$ cat config.mk
export PLATFORM = ihp-sg13g2
export DESIGN_NAME = washer_phase_timer
export DESIGN_NICKNAME = d
export VERILOG_FILES = /design/src/rtl/washer_phase_timer.sv
export SDC_FILE = /design/constraint.sdc
export NUM_CORES = 1
export LEC_CHECK = 0
export ABC_AREA = 1
export ABC_CLOCK_PERIOD_IN_PS = 1500
export BUFFER_PORTS_ARGS = -buffer_cell sg13g2_buf_2
export CAP_MARGIN = 20
export CORE_UTILIZATION = 44
export CTS_BUF_LIST = sg13g2_buf_8 sg13g2_buf_16
export CTS_CLUSTER_DIAMETER = 120
export DETAILED_ROUTE_END_ITERATION = 8
export GPL_TIMING_DRIVEN = 1
export PLACE_DENSITY_LB_ADDON = 0.15
export SYNTH_ARGS = -nofsm -noshare
export SYNTH_HDL_FRONTEND = slang
export SYNTH_SLANG_ARGS = --single-unit
$ cat constraint.sdc
create_clock -name clk -period 1.5 [get_ports clk]
set_input_delay 0.075 -clock clk [delete_from_list [all_inputs] [get_ports clk]]
set_output_delay 0.075 -clock clk [all_outputs]
set_load 0.01 [all_outputs]
$ cat src/rtl/washer_phase_timer.sv
// Phase timer for the washer controller: a prescaled seconds counter with one
// registered, monotonic "phase done" flag per phase threshold.
module washer_phase_timer #(
   parameter int TICK_DIV = 50_000_000,
   parameter int PW       = 26,
   parameter int CNT_W    = 8,
   parameter int FILL_T   = 30,
   parameter int WASH_T   = 120,
   parameter int DRAIN_T  = 30,
   parameter int RINSE_T  = 60,
   parameter int SPIN_T   = 90
) (
   input  logic             clk,
   input  logic             reset,
   input  logic             R,
   input  logic             pause,
   output logic             Tf,
   output logic             Tw,
   output logic             Td,
   output logic             Tr,
   output logic             Ts,
   output logic             tick,
   output logic [CNT_W-1:0] secs
);

   localparam int NPH = 5;
   localparam logic [PW-1:0]    PRESC_MAX = PW'(TICK_DIV - 1);
   localparam logic [CNT_W-1:0] SECS_MAX  = '1;
   // Flag index order: 0 fill, 1 wash, 2 drain, 3 rinse, 4 spin.
   localparam logic [NPH-1:0][CNT_W-1:0] THRESH = {
      CNT_W'(SPIN_T), CNT_W'(RINSE_T), CNT_W'(DRAIN_T), CNT_W'(WASH_T), CNT_W'(FILL_T)
   };

   logic [PW-1:0]    presc_reg, presc_next;
   logic [CNT_W-1:0] secs_reg, secs_next, secs_count;
   logic [NPH-1:0]   flag_reg, flag_next, flag_count;
   logic             tick_reg, tick_next;
   logic             wrap;

   assign wrap       = (presc_reg == PRESC_MAX);
   assign secs_count = (wrap && (secs_reg != SECS_MAX)) ? secs_reg + 1'b1 : secs_reg;

   // Flags compare against the post-increment value so they rise on the same
   // edge the counter reaches the threshold.
   generate
      for (genvar gi = 0; gi < NPH; gi++) begin : g_flag
         assign flag_count[gi] = (secs_count >= THRESH[gi]);
      end
   endgenerate

   always_comb begin
      presc_next = presc_reg;
      secs_next  = secs_reg;
      flag_next  = flag_reg;
      tick_next  = 1'b0;
      if (R) begin
         presc_next = '0;
         secs_next  = '0;
         flag_next  = '0;
      end else if (!pause) begin
         presc_next = wrap ? '0 : presc_reg + 1'b1;
         secs_next  = secs_count;
         flag_next  = flag_count;
         tick_next  = wrap;
      end
   end

   always_ff @(posedge clk) begin
      if (reset) begin
         presc_reg <= '0;
         secs_reg  <= '0;
         flag_reg  <= '0;
         tick_reg  <= 1'b0;
      end else begin
         presc_reg <= presc_next;
         secs_reg  <= secs_next;
         flag_reg  <= flag_next;
         tick_reg  <= tick_next;
      end
   end

   assign Tf   = flag_reg[0];
   assign Tw   = flag_reg[1];
   assign Td   = flag_reg[2];
   assign Tr   = flag_reg[3];
   assign Ts   = flag_reg[4];
   assign tick = tick_reg;
   assign secs = secs_reg;

endmodule

==> run summary, run 1 <==
Netlist Area Pre-Place - 0.00379 sq mm
Routed Antenna Nets - 0
number of H-tree branching levels - 3
final non-filler cell area - 0.00475 sq mm
TritonCTS clock tree - built
WHS Path Cells - 3
number of rows in the core area - 24
final weighted congestion in routability-driven placement - 0.439
power per standard cell area - 465 mW/mm^2
P_sw - 327 uW
count of endpoints failing setup in the final report - 0
highest net fanout along the worst path - 4
Metal4 routed wirelength - 133 microns
slew at the pin closest to its max-slew limit - 0.238 ns
synthesized instance count - 264
core area - 0.00836 sq mm
period utilisation layout - 93.5%
total iterations of the first detailed-routing run - 4
arrival time at the worst endpoint - 1.45 ns
wire length of the first global-routing pass - 10100 microns
flip-flop and latch count after synthesis - 39
routed wire length - 6370 microns
share of final-layout standard cells stronger than drive strength 1 - 22.4%
run status - finished clean
Clock Tree Buf Depth - 2
remaining design rule violation count - 0
worst vdd ir - 4.53 mV
total vias in the final route - 1867
worst min path class - input pin to flip-flop
multi-input logic area - 0.00169 sq mm
post-synthesis average cell area - 14.4 sq um
standard cell with the maximum stage delay on the critical path - dfrbpq_2
clock power share - 32.6%
via count of the first global-routing pass - 1817
max-fanout violation count - 0
Chip Width - 128 microns
TNS Setup - 0 ns
startpoint type of the worst setup path - flip-flop
chain of cells forming the critical path - nand2_2, nor2_2, nand3_1, nor3_2, and2_1, nand3_1, nor2_2, inv_2, nor3_2, inv_1, a21oi_2
nets - 366
length of routed wiring on Metal2 - 3350 microns
max-slew violation count - 0
minimum period implied by the final worst setup slack - 1.40 ns
portion of the post-synthesis area used by sequential elements - 50.4%
setup slack of the critical path after layout - 0.0979 ns
number of antenna violations at the first check in global routing - 0
Crit path buffers/inverters - 2
boundary pin count - 18
number of cells on the worst reg-to-reg path - 11
clock transition at the registers of the reported paths - 0.03 ns
highest clock rate - 713 MHz
register-to-register setup slack - 0.1 ns
Yosys top cell area share - 50.4%
required time at the worst-slack endpoint - 1.55 ns
gr usage total - 5.60%
Die Area - 0.0163 sq mm
headroom to the max-slew limit - 90.5%
violation count after the first detailed-route iteration - 121
Max-Cap Viols - 0
TritonCTS buffer count - 9
top cells by area in the synthesized netlist - dfrbpq_1 (50%), nor2_1 (7.7%), nor3_1 (6.5%)
most common cell after layout, fill and taps aside - tiehi
quantity of I/O buffers inserted on ports - 17
overflow left after global routing - 0
final HPWL from detailed placement - 4790 microns
area added between synthesis and finish - 25.2%
cell class contributing the biggest share of worst-path delay - simple AND/OR/NAND/NOR gates
post-DR wirelength/cell - 17.7 microns
pin count of the biggest net entering global routing - 9
cell area after placement - 0.00429 sq mm
sequential power share - 64.6%
number of cells after detailed placement - 329
Tap Cells - 0
diodes inserted - 0
sw frac - 14.8%
static leakage power - 0.243 uW
stage delay of the slowest cell on the critical path - 0.20 ns
Initial Util - 45.4%
count of fill cells added during filler insertion - 482
number of flip-flops under the largest register name - 26
clock latency on the worst-skew pair - 0.17 ns
via/cell ratio - 5.17
crit path kind - flip-flop to flip-flop
logic gate share of total power - 2.8%
wire length on Metal3 - 2890 microns
commonest non-fill, non-tap cells in the layout - tiehi (39), nor2_1 (38), buf_1 (36)
type of element capturing the critical path - flip-flop
Stages on worst setup path - 11
Max Clock Skew - 0.00309 ns
final hold viol count - 0
CTS Root Cell - buf_8
number of unique standard cell types used by synthesis - 26
worst setup timing slack at the placement stage - 0.0831 ns
CTS hold repair buffers - 0
height of the die - 128 microns
fin cells - 361
number of clock sinks - 39
RSZ-0062 raised after global routing - true
library cell occupying the most area in the post-synthesis netlist - dfrbpq_1
total number of yosys warnings - 1
Internal Pwr Total - 1880 uW
sequential cell area - 0.00194 sq mm
synth_stat cells:
library cell / count
inv_2: 5
o21ai_1: 14
nor3_1: 27
a21oi_2: 1
inv_1: 29
nor3_2: 2
xnor2_1: 1
nor2b_2: 1
nor2_1: 40
nand4_1: 4
a22oi_1: 2
nand2b_1: 1
nand2_1: 31
nor4_1: 1
and2_1: 4
buf_1: 5
and3_1: 1
tiehi: 1
nand2_2: 11
nor2_2: 8
a21oi_1: 16
dfrbpq_1: 39
nand3_1: 11
nor2b_1: 6
a221oi_1: 2
and3_2: 1
through the flow:
step                      power, uW  hold WS, ns  util (%)
after floorplan                1480        0.189         -
after global placement         1500        0.299      51.4
after detailed placement       1500        0.297      51.4
after CTS                      2220        0.146      54.0
after global routing           2280        0.131      56.8
final                          2210        0.124      56.8
repair_timing:
item / in CTS / in global routing
hold endpoints to repair: 0 / 0
setup buffers: 0 / 22
resized for setup: 0 / 26
endpoints found under the setup margin: 0 / 10
layout make-up:
class	count	share of cell area, %
multi-input combinational	185	35.6
clock inverter	1	0.115
clock buffer	9	4.47
sequential	39	40.8
inverter	34	4.09
tie	39	5.96
timing repair buffer	54	8.94
cells by family after synthesis:
family	count (synthesis)	share of synthesized area, %
and+or+nand+nor	149	34.1
AOI/OAI and AO/OA	35	8.90
xor gates and xnor gates	1	0.383
other	1	0.191
buffers and inverters	39	6.08
DFF	39	50.4
worst paths after layout:
check	startpoint	to
worst max-delay path	presc_reg[20]	secs[7]
worst max register to register	presc_reg[20]	secs[7]
worst min register to register	presc_reg[3]	presc_reg[3]
worst min-delay path	pause	secs[5]
worst min-delay path, stage by stage:
cell	delay, ns
buf_2	0.10
a21oi_2	0.06
nor2_1	0.03
routing by layer:
metal   share of wire (%)  GRT usage [%]  up-vias
Metal4                2.1              0        0
Metal2                 53           13.1      781
Metal1                  -              -     1058
Metal5                  0              0        -
Metal3                 45           9.64       28
power groups by stage:
stage          Sequential, uW  Combinational, uW  Clock (uW)
5_1_grt                  1430               72.0         785
4_1_cts                  1420               59.6         736
2_1_floorplan            1440               37.8           0
6_report                 1430               62.2         719
3_3_place_gp             1440               59.6           0
3_5_place_dp             1440               59.6           0
Note: power is estimated with default switching activity, not from simulation.
==> run 2, diff against run 1 <==
--- a/config.mk
+++ b/config.mk
@@ -10,7 +10,6 @@
 export BUFFER_PORTS_ARGS = -buffer_cell sg13g2_buf_2
 export CAP_MARGIN = 20
 export CORE_UTILIZATION = 44
-export CTS_BUF_LIST = sg13g2_buf_8 sg13g2_buf_16
 export CTS_CLUSTER_DIAMETER = 120
 export DETAILED_ROUTE_END_ITERATION = 8
 export GPL_TIMING_DRIVEN = 1
==> run 2 against run 1 <==
Worst setup slack got worse by 0.0088 ns; cell area down 2.4%; final cell count down 1.1%; clock-buffer cell count did not move; clock skew grew 0.0024 ns; register-to-register slack is essentially flat; hold slack lost 0.059 ns; sequential cell count unchanged; first-iteration DRC count fell by 25%; non-clock buffer count is 4 lower; sequential share of layout area grew 0.95 points; via count is 0.21% lower; critical endpoint unchanged.
==> run summary, run 2 (same netlist as run 1, synthesis figures left out) <==
quantity of I/O buffers inserted on ports - 17 (unchanged)
Max Clock Skew - 0.00550 ns (+0.00241 ns)
RSZ-0062 raised after global routing - true
height of the die - 128 microns (unchanged)
worst setup timing slack at the placement stage - 0.0831 ns (unchanged)
Tap Cells - 0 (unchanged)
final cell utilization of the core - 55.4% (-1.3 points)
core area - 0.00836 sq mm (unchanged)
final weighted congestion in routability-driven placement - 0.439 (unchanged)
wire length of the first global-routing pass - 10000 microns (-0.29%)
commonest non-fill, non-tap cells in the layout - tiehi (39), nor2_1 (38), buf_1 (32)
count of endpoints failing setup in the final report - 0 (unchanged)
destination of the worst register-to-register timing path - secs[7]
run status - finished clean
number of cells after detailed placement - 329 (unchanged)
post-DR wirelength/cell - 17.7 microns (+0.44%)
number of rows in the core area - 24 (unchanged)
headroom to the max-slew limit - 90.5% (about the same)
startpoint type of the worst setup path - flip-flop
Die Area - 0.0163 sq mm (unchanged)
TritonCTS clock tree - built
gr usage total - 5.56% (-0.038 points)
final hold viol count - 0 (unchanged)
worst vdd ir - 4.13 mV (-8.7%)
final HPWL from detailed placement - 4790 microns (unchanged)
Chip Width - 128 microns (unchanged)
TritonCTS buffer count - 9 (unchanged)
number of flip-flops under the largest register name - 26 (unchanged)
diodes inserted - 0 (unchanged)
multi-input logic area - 0.00169 sq mm (unchanged)
total vias in the final route - 1863 (-0.21%)
final non-filler cell area - 0.00463 sq mm (-2.4%)
minimum period implied by the final worst setup slack - 1.41 ns (+0.00876 ns)
CTS hold repair buffers - 0 (unchanged)
share of final-layout standard cells stronger than drive strength 1 - 22.4% (-0.029 points)
slew at the pin closest to its max-slew limit - 0.238 ns (-0.0000730 ns)
period utilisation layout - 94.1% (+0.58 points)
Clock Tree Buf Depth - 2 (unchanged)
setup slack of the critical path after layout - 0.0891 ns (-0.00875 ns)
required time at the worst-slack endpoint - 1.61 ns (+0.06 ns)
cell area after placement - 0.00429 sq mm (unchanged)
boundary pin count - 18 (unchanged)
overflow left after global routing - 0 (unchanged)
capturing instance or port of the critical path - secs[7]
clock latency on the worst-skew pair - 0.23 ns (+0.06 ns)
area added between synthesis and finish - 22.2%
routed wire length - 6330 microns (-0.67%)
via/cell ratio - 5.22 (+0.90%)
register-to-register setup slack - 0.09 ns (about the same)
number of antenna violations at the first check in global routing - 0 (unchanged)
crit path kind - flip-flop to flip-flop
worst min path class - input pin to flip-flop
number of cells on the worst reg-to-reg path - 11 (unchanged)
pin count of the biggest net entering global routing - 9 (unchanged)
fin cells - 357 (-1.1%)
static leakage power - 0.246 uW (+1.4%)
Routed Antenna Nets - 0 (unchanged)
max-slew violation count - 0 (unchanged)
start point of the critical path - presc_reg[20]
sequential cell area - 0.00193 sq mm (about the same)
type of element capturing the critical path - flip-flop
via count of the first global-routing pass - 1819 (+0.11%)
highest net fanout along the worst path - 4 (unchanged)
most common cell after layout, fill and taps aside - tiehi
number of clock sinks - 39 (unchanged)
arrival time at the worst endpoint - 1.52 ns (+0.07 ns)
CTS Root Cell - buf_4
Max-Cap Viols - 0 (unchanged)
startpoint of the worst register-to-register path - presc_reg[20]
violation count after the first detailed-route iteration - 91 (-25%)
number of H-tree branching levels - 3 (unchanged)
nets - 362 (-1.1%)
remaining design rule violation count - 0 (unchanged)
Initial Util - 45.4% (unchanged)
total iterations of the first detailed-routing run - 4 (unchanged)
power per standard cell area - 420 mW/mm^2 (-9.8%)
count of fill cells added during filler insertion - 494 (+2.5%)
max-fanout violation count - 0 (unchanged)
highest clock rate - 709 MHz (-0.62%)
clock transition at the registers of the reported paths - 0.04 ns (about the same)
-- run 2: changes by cell type in the layout (fill, tap and decap cells not counted), sizes merged --
cell | before | now
buf | 63 | 59
-- run 2: critical path: stages (launching register included) --
cell and delay, ns:
dfrbpq_2 0.20, nand2_2 0.07, nor2_2 0.08, nand3_1 0.12, nor3_2 0.14, and2_1 0.13
nand3_1 0.15, nor2_2 0.12, inv_2 0.07, nor3_2 0.09, inv_1 0.06, a21oi_2 0.05
-- run 2: where the power goes --
group,internal (uW),switching (uW)
registers,1420,5.49
logic,17.5,45.0
clock network,222,239
total,1660,289
-- run 2: final cells by class --
class	count	share of cell area (%)
inverter	34	4.19
clock buffer	9	2.82
timing repair buffer	50	8.54
clock inverter	1	0.117
sequential	39	41.7
multi-input combinational	185	36.5
tie	39	6.11
-- run 2: metal layers --
layer   routed length [microns]  vias to the layer above  GRT usage (%)
Metal1                        -                     1045              -
Metal2                     3350                      794           13.4
Metal3                     2890                       24           9.31
Metal4                       91                        0              0
Metal5                        0                        -              0
-- run 2: repair_timing --
action                                  CTS  global route
endpoints found under the hold margin     0             0
setup buffers                             0            18
endpoints found under the setup margin    0            10
resized for setup                         0            25
-- run 2: worst min-delay path by stage --
stage | startpoint | endpoint | depth (start not counted)
final | pause | secs[5] | 3
after global routing | pause | secs[5] | 3
after CTS | pause | secs[5] | 3
after detailed placement | presc_reg[3] | presc_reg[3] | 2
after global placement | presc_reg[3] | presc_reg[3] | 2
after floorplan | pause | secs[5] | 2
-- run 2: per-stage QoR --
step,power [uW],setup TNS [ns],hold WS [ns]
6_report,1950,0,0.0647
5_1_grt,2020,-0.132,0.0570
4_1_cts,1960,0,0.0817
3_5_place_dp,1500,0,0.297
3_3_place_gp,1500,0,0.299
2_1_floorplan,1480,0,0.189
==> run 3, diff against run 2 <==
--- a/config.mk
+++ b/config.mk
@@ -13,7 +13,7 @@
 export CTS_CLUSTER_DIAMETER = 120
 export DETAILED_ROUTE_END_ITERATION = 8
 export GPL_TIMING_DRIVEN = 1
-export PLACE_DENSITY_LB_ADDON = 0.15
+export PLACE_DENSITY = 0.63
 export SYNTH_ARGS = -nofsm -noshare
 export SYNTH_HDL_FRONTEND = slang
 export SYNTH_SLANG_ARGS = --single-unit
==> run 3 against run 2 <==
Sequential power about the same; largest power group unchanged; hold slack gained 0.011 ns; die area unchanged; critical path depth increased by 2; critical endpoint is now flag_reg[4]; first-iteration DRC count decreased by 16%; core utilization is 0.28 points higher; critical path type unchanged.
==> run summary, run 3 (same netlist as run 1, synthesis figures left out) <==
Die Area - 0.0163 sq mm (unchanged)
commonest non-fill, non-tap cells in the layout - nor2_1 (39), tiehi (39), buf_1 (36)
Chip Width - 128 microns (unchanged)
clock transition at the registers of the reported paths - 0.05 ns (about the same)
TritonCTS buffer count - 9 (unchanged)
RSZ-0062 raised after global routing - true
overflow left after global routing - 0 (unchanged)
arrival time at the worst endpoint - 1.53 ns (about the same)
post-DR wirelength/cell - 17.8 microns (+0.36%)
diodes inserted - 0 (unchanged)
pin count of the biggest net entering global routing - 9 (unchanged)
Routed Antenna Nets - 0 (unchanged)
final HPWL from detailed placement - 4880 microns (+2.0%)
destination of the worst register-to-register timing path - flag_reg[4]
Internal Pwr Total - 1660 uW (about the same)
Worst Hold Path EP - secs[5]
startpoint of the worst register-to-register path - presc_reg[21]
total vias in the final route - 1886 (+1.2%)
startpoint type of the worst setup path - flip-flop
core area - 0.00836 sq mm (unchanged)
TritonCTS clock tree - built
via/cell ratio - 5.22 (+0.11%)
minimum period implied by the final worst setup slack - 1.43 ns (+0.0171 ns)
nets - 366 (+1.1%)
number of rows in the core area - 24 (unchanged)
Max Clock Skew - 0.00609 ns (+0.000595 ns)
share of final-layout standard cells stronger than drive strength 1 - 21.3% (-1.1 points)
Crit path buffers/inverters - 2 (unchanged)
register-to-register setup slack - 0.07 ns (-0.02 ns)
static leakage power - 0.247 uW (+0.14%)
headroom to the max-slew limit - 90.9% (+0.41 points)
number of H-tree branching levels - 3 (unchanged)
wire length of the first global-routing pass - 10400 microns (+3.4%)
period utilisation layout - 95.2% (+1.1 points)
clock power share - 23.7% (about the same)
highest clock rate - 700 MHz (-1.2%)
sw frac - 15.0% (+0.097 points)
via count of the first global-routing pass - 1908 (+4.9%)
count of endpoints failing setup in the final report - 0 (unchanged)
cell class contributing the biggest share of worst-path delay - simple AND/OR/NAND/NOR gates
violation count after the first detailed-route iteration - 76 (-16%)
required time at the worst-slack endpoint - 1.60 ns (about the same)
logic gate share of total power - 3.3% (about the same)
slew at the pin closest to its max-slew limit - 0.227 ns (-0.0103 ns)
sequential power share - 73.0% (about the same)
CTS Root Cell - buf_4
startpoint of the tightest hold check path - pause
Clock Tree Buf Depth - 2 (unchanged)
Initial Util - 45.4% (unchanged)
number of antenna violations at the first check in global routing - 0 (unchanged)
clock latency on the worst-skew pair - 0.23 ns (about the same)
boundary pin count - 18 (unchanged)
gr usage total - 5.75% (+0.19 points)
chain of cells forming the critical path - nand2_2, nor2_2, nand3_1, nor3_2, buf_1, nand3_1, inv_1, o21ai_1, nand2_1, nand2_2, nand2_1, nand2_1, a21oi_2
highest net fanout along the worst path - 4 (unchanged)
total power consumption of the routed design - 1950 uW (+0.12%)
final worst hold slack - 0.0756 ns (+0.0110 ns)
crit path kind - flip-flop to flip-flop
standard cell with the maximum stage delay on the critical path - dfrbpq_2
final cell utilization of the core - 55.7% (+0.28 points)
worst min path class - input pin to flip-flop
number of flip-flops under the largest register name - 26 (unchanged)
worst vdd ir - 3.41 mV (-17%)
area added between synthesis and finish - 22.8%
quantity of I/O buffers inserted on ports - 17 (unchanged)
final hold viol count - 0 (unchanged)
P_sw - 292 uW (+0.77%)
final weighted congestion in routability-driven placement - 0.436 (-0.71%)
cell area after placement - 0.00429 sq mm (-0.17%)
power per standard cell area - 418 mW/mm^2 (-0.39%)
final non-filler cell area - 0.00466 sq mm (+0.51%)
critical path's most frequent cell - nand2_1
total iterations of the first detailed-routing run - 4 (unchanged)
stage delay of the slowest cell on the critical path - 0.20 ns (about the same)
type of element capturing the critical path - flip-flop
Max-Cap Viols - 0 (unchanged)
routed wire length - 6420 microns (+1.5%)
max-fanout violation count - 0 (unchanged)
remaining design rule violation count - 0 (unchanged)
number of clock sinks - 39 (unchanged)
run status - finished clean
Tap Cells - 0 (unchanged)
WHS Path Cells - 3 (unchanged)
height of the die - 128 microns (unchanged)
number of cells on the worst reg-to-reg path - 13 (+2)
max-slew violation count - 0 (unchanged)
-- run 3: cell types whose count changed in the layout (fill, tap and decap cells not counted), sizes merged --
cell	before	now
buf	59	63
-- run 3: how the worst max path moves through the flow --
stage / cells after the start / end / slack, ns / start
6_report: 13 / flag_reg[4] / 0.07 / presc_reg[21]
5_1_grt: 11 / secs[7] / -0.04 / presc_reg[15]
4_1_cts: 11 / secs[7] / 0.001 / presc_reg[14]
3_5_place_dp: 10 / flag_reg[2] / 0.02 / presc_reg[14]
3_3_place_gp: 10 / flag_reg[2] / 0.06 / presc_reg[14]
2_1_floorplan: 11 / secs[7] / 0.24 / presc_reg[20]
-- run 3: through the flow --
| stage | std cells | worst slack, ns | TNS (ns) |
|---|---|---|---|
| final | 361 | 0.0720 | 0 |
| after global routing | 361 | -0.0420 | -0.102 |
| after CTS | 338 | 0.00116 | 0 |
| after detailed placement | 328 | 0.0230 | 0 |
| after global placement | 328 | 0.0551 | 0 |
| after floorplan | 302 | 0.240 | 0 |
-- run 3: power groups by stage --
| stage | Sequential (uW) | Clock [uW] | Combinational [uW] |
|---|---|---|---|
| after CTS | 1420 | 477 | 60.1 |
| final | 1420 | 462 | 64.3 |
| after global placement | 1440 | 0 | 59.9 |
| after floorplan | 1440 | 0 | 37.8 |
| after global routing | 1420 | 520 | 73.3 |
| after detailed placement | 1440 | 0 | 59.9 |
-- run 3: repair_timing --
| item | CTS | global route |
|---|---|---|
| setup endpoints to repair | 0 | 11 |
| hold buffers | 0 | 0 |
| setup buffers | 0 | 23 |
| gates resized for setup | 0 | 23 |
-- run 3: worst min-delay path, cell delays in order --
cell and delay [ns]:
buf_2 0.10, a21oi_2 0.06, nor2_1 0.03
-- run 3: cell type report --
class	count	area, sq um
clock buffer	9	131
clock inverter	1	5.44
fill	484	3700
inverter	34	200
multi-input combinational	185	1680
sequential	39	1930
tie	39	283
timing repair buffer	54	425
-- run 3: per-layer routing --
layer	wire (microns)	part of all wire (%)	GRT usage (%)
Metal2	3320	52	13.3
Metal3	3030	47	10.0
Metal4	68	1.1	0
Metal5	0	0	0
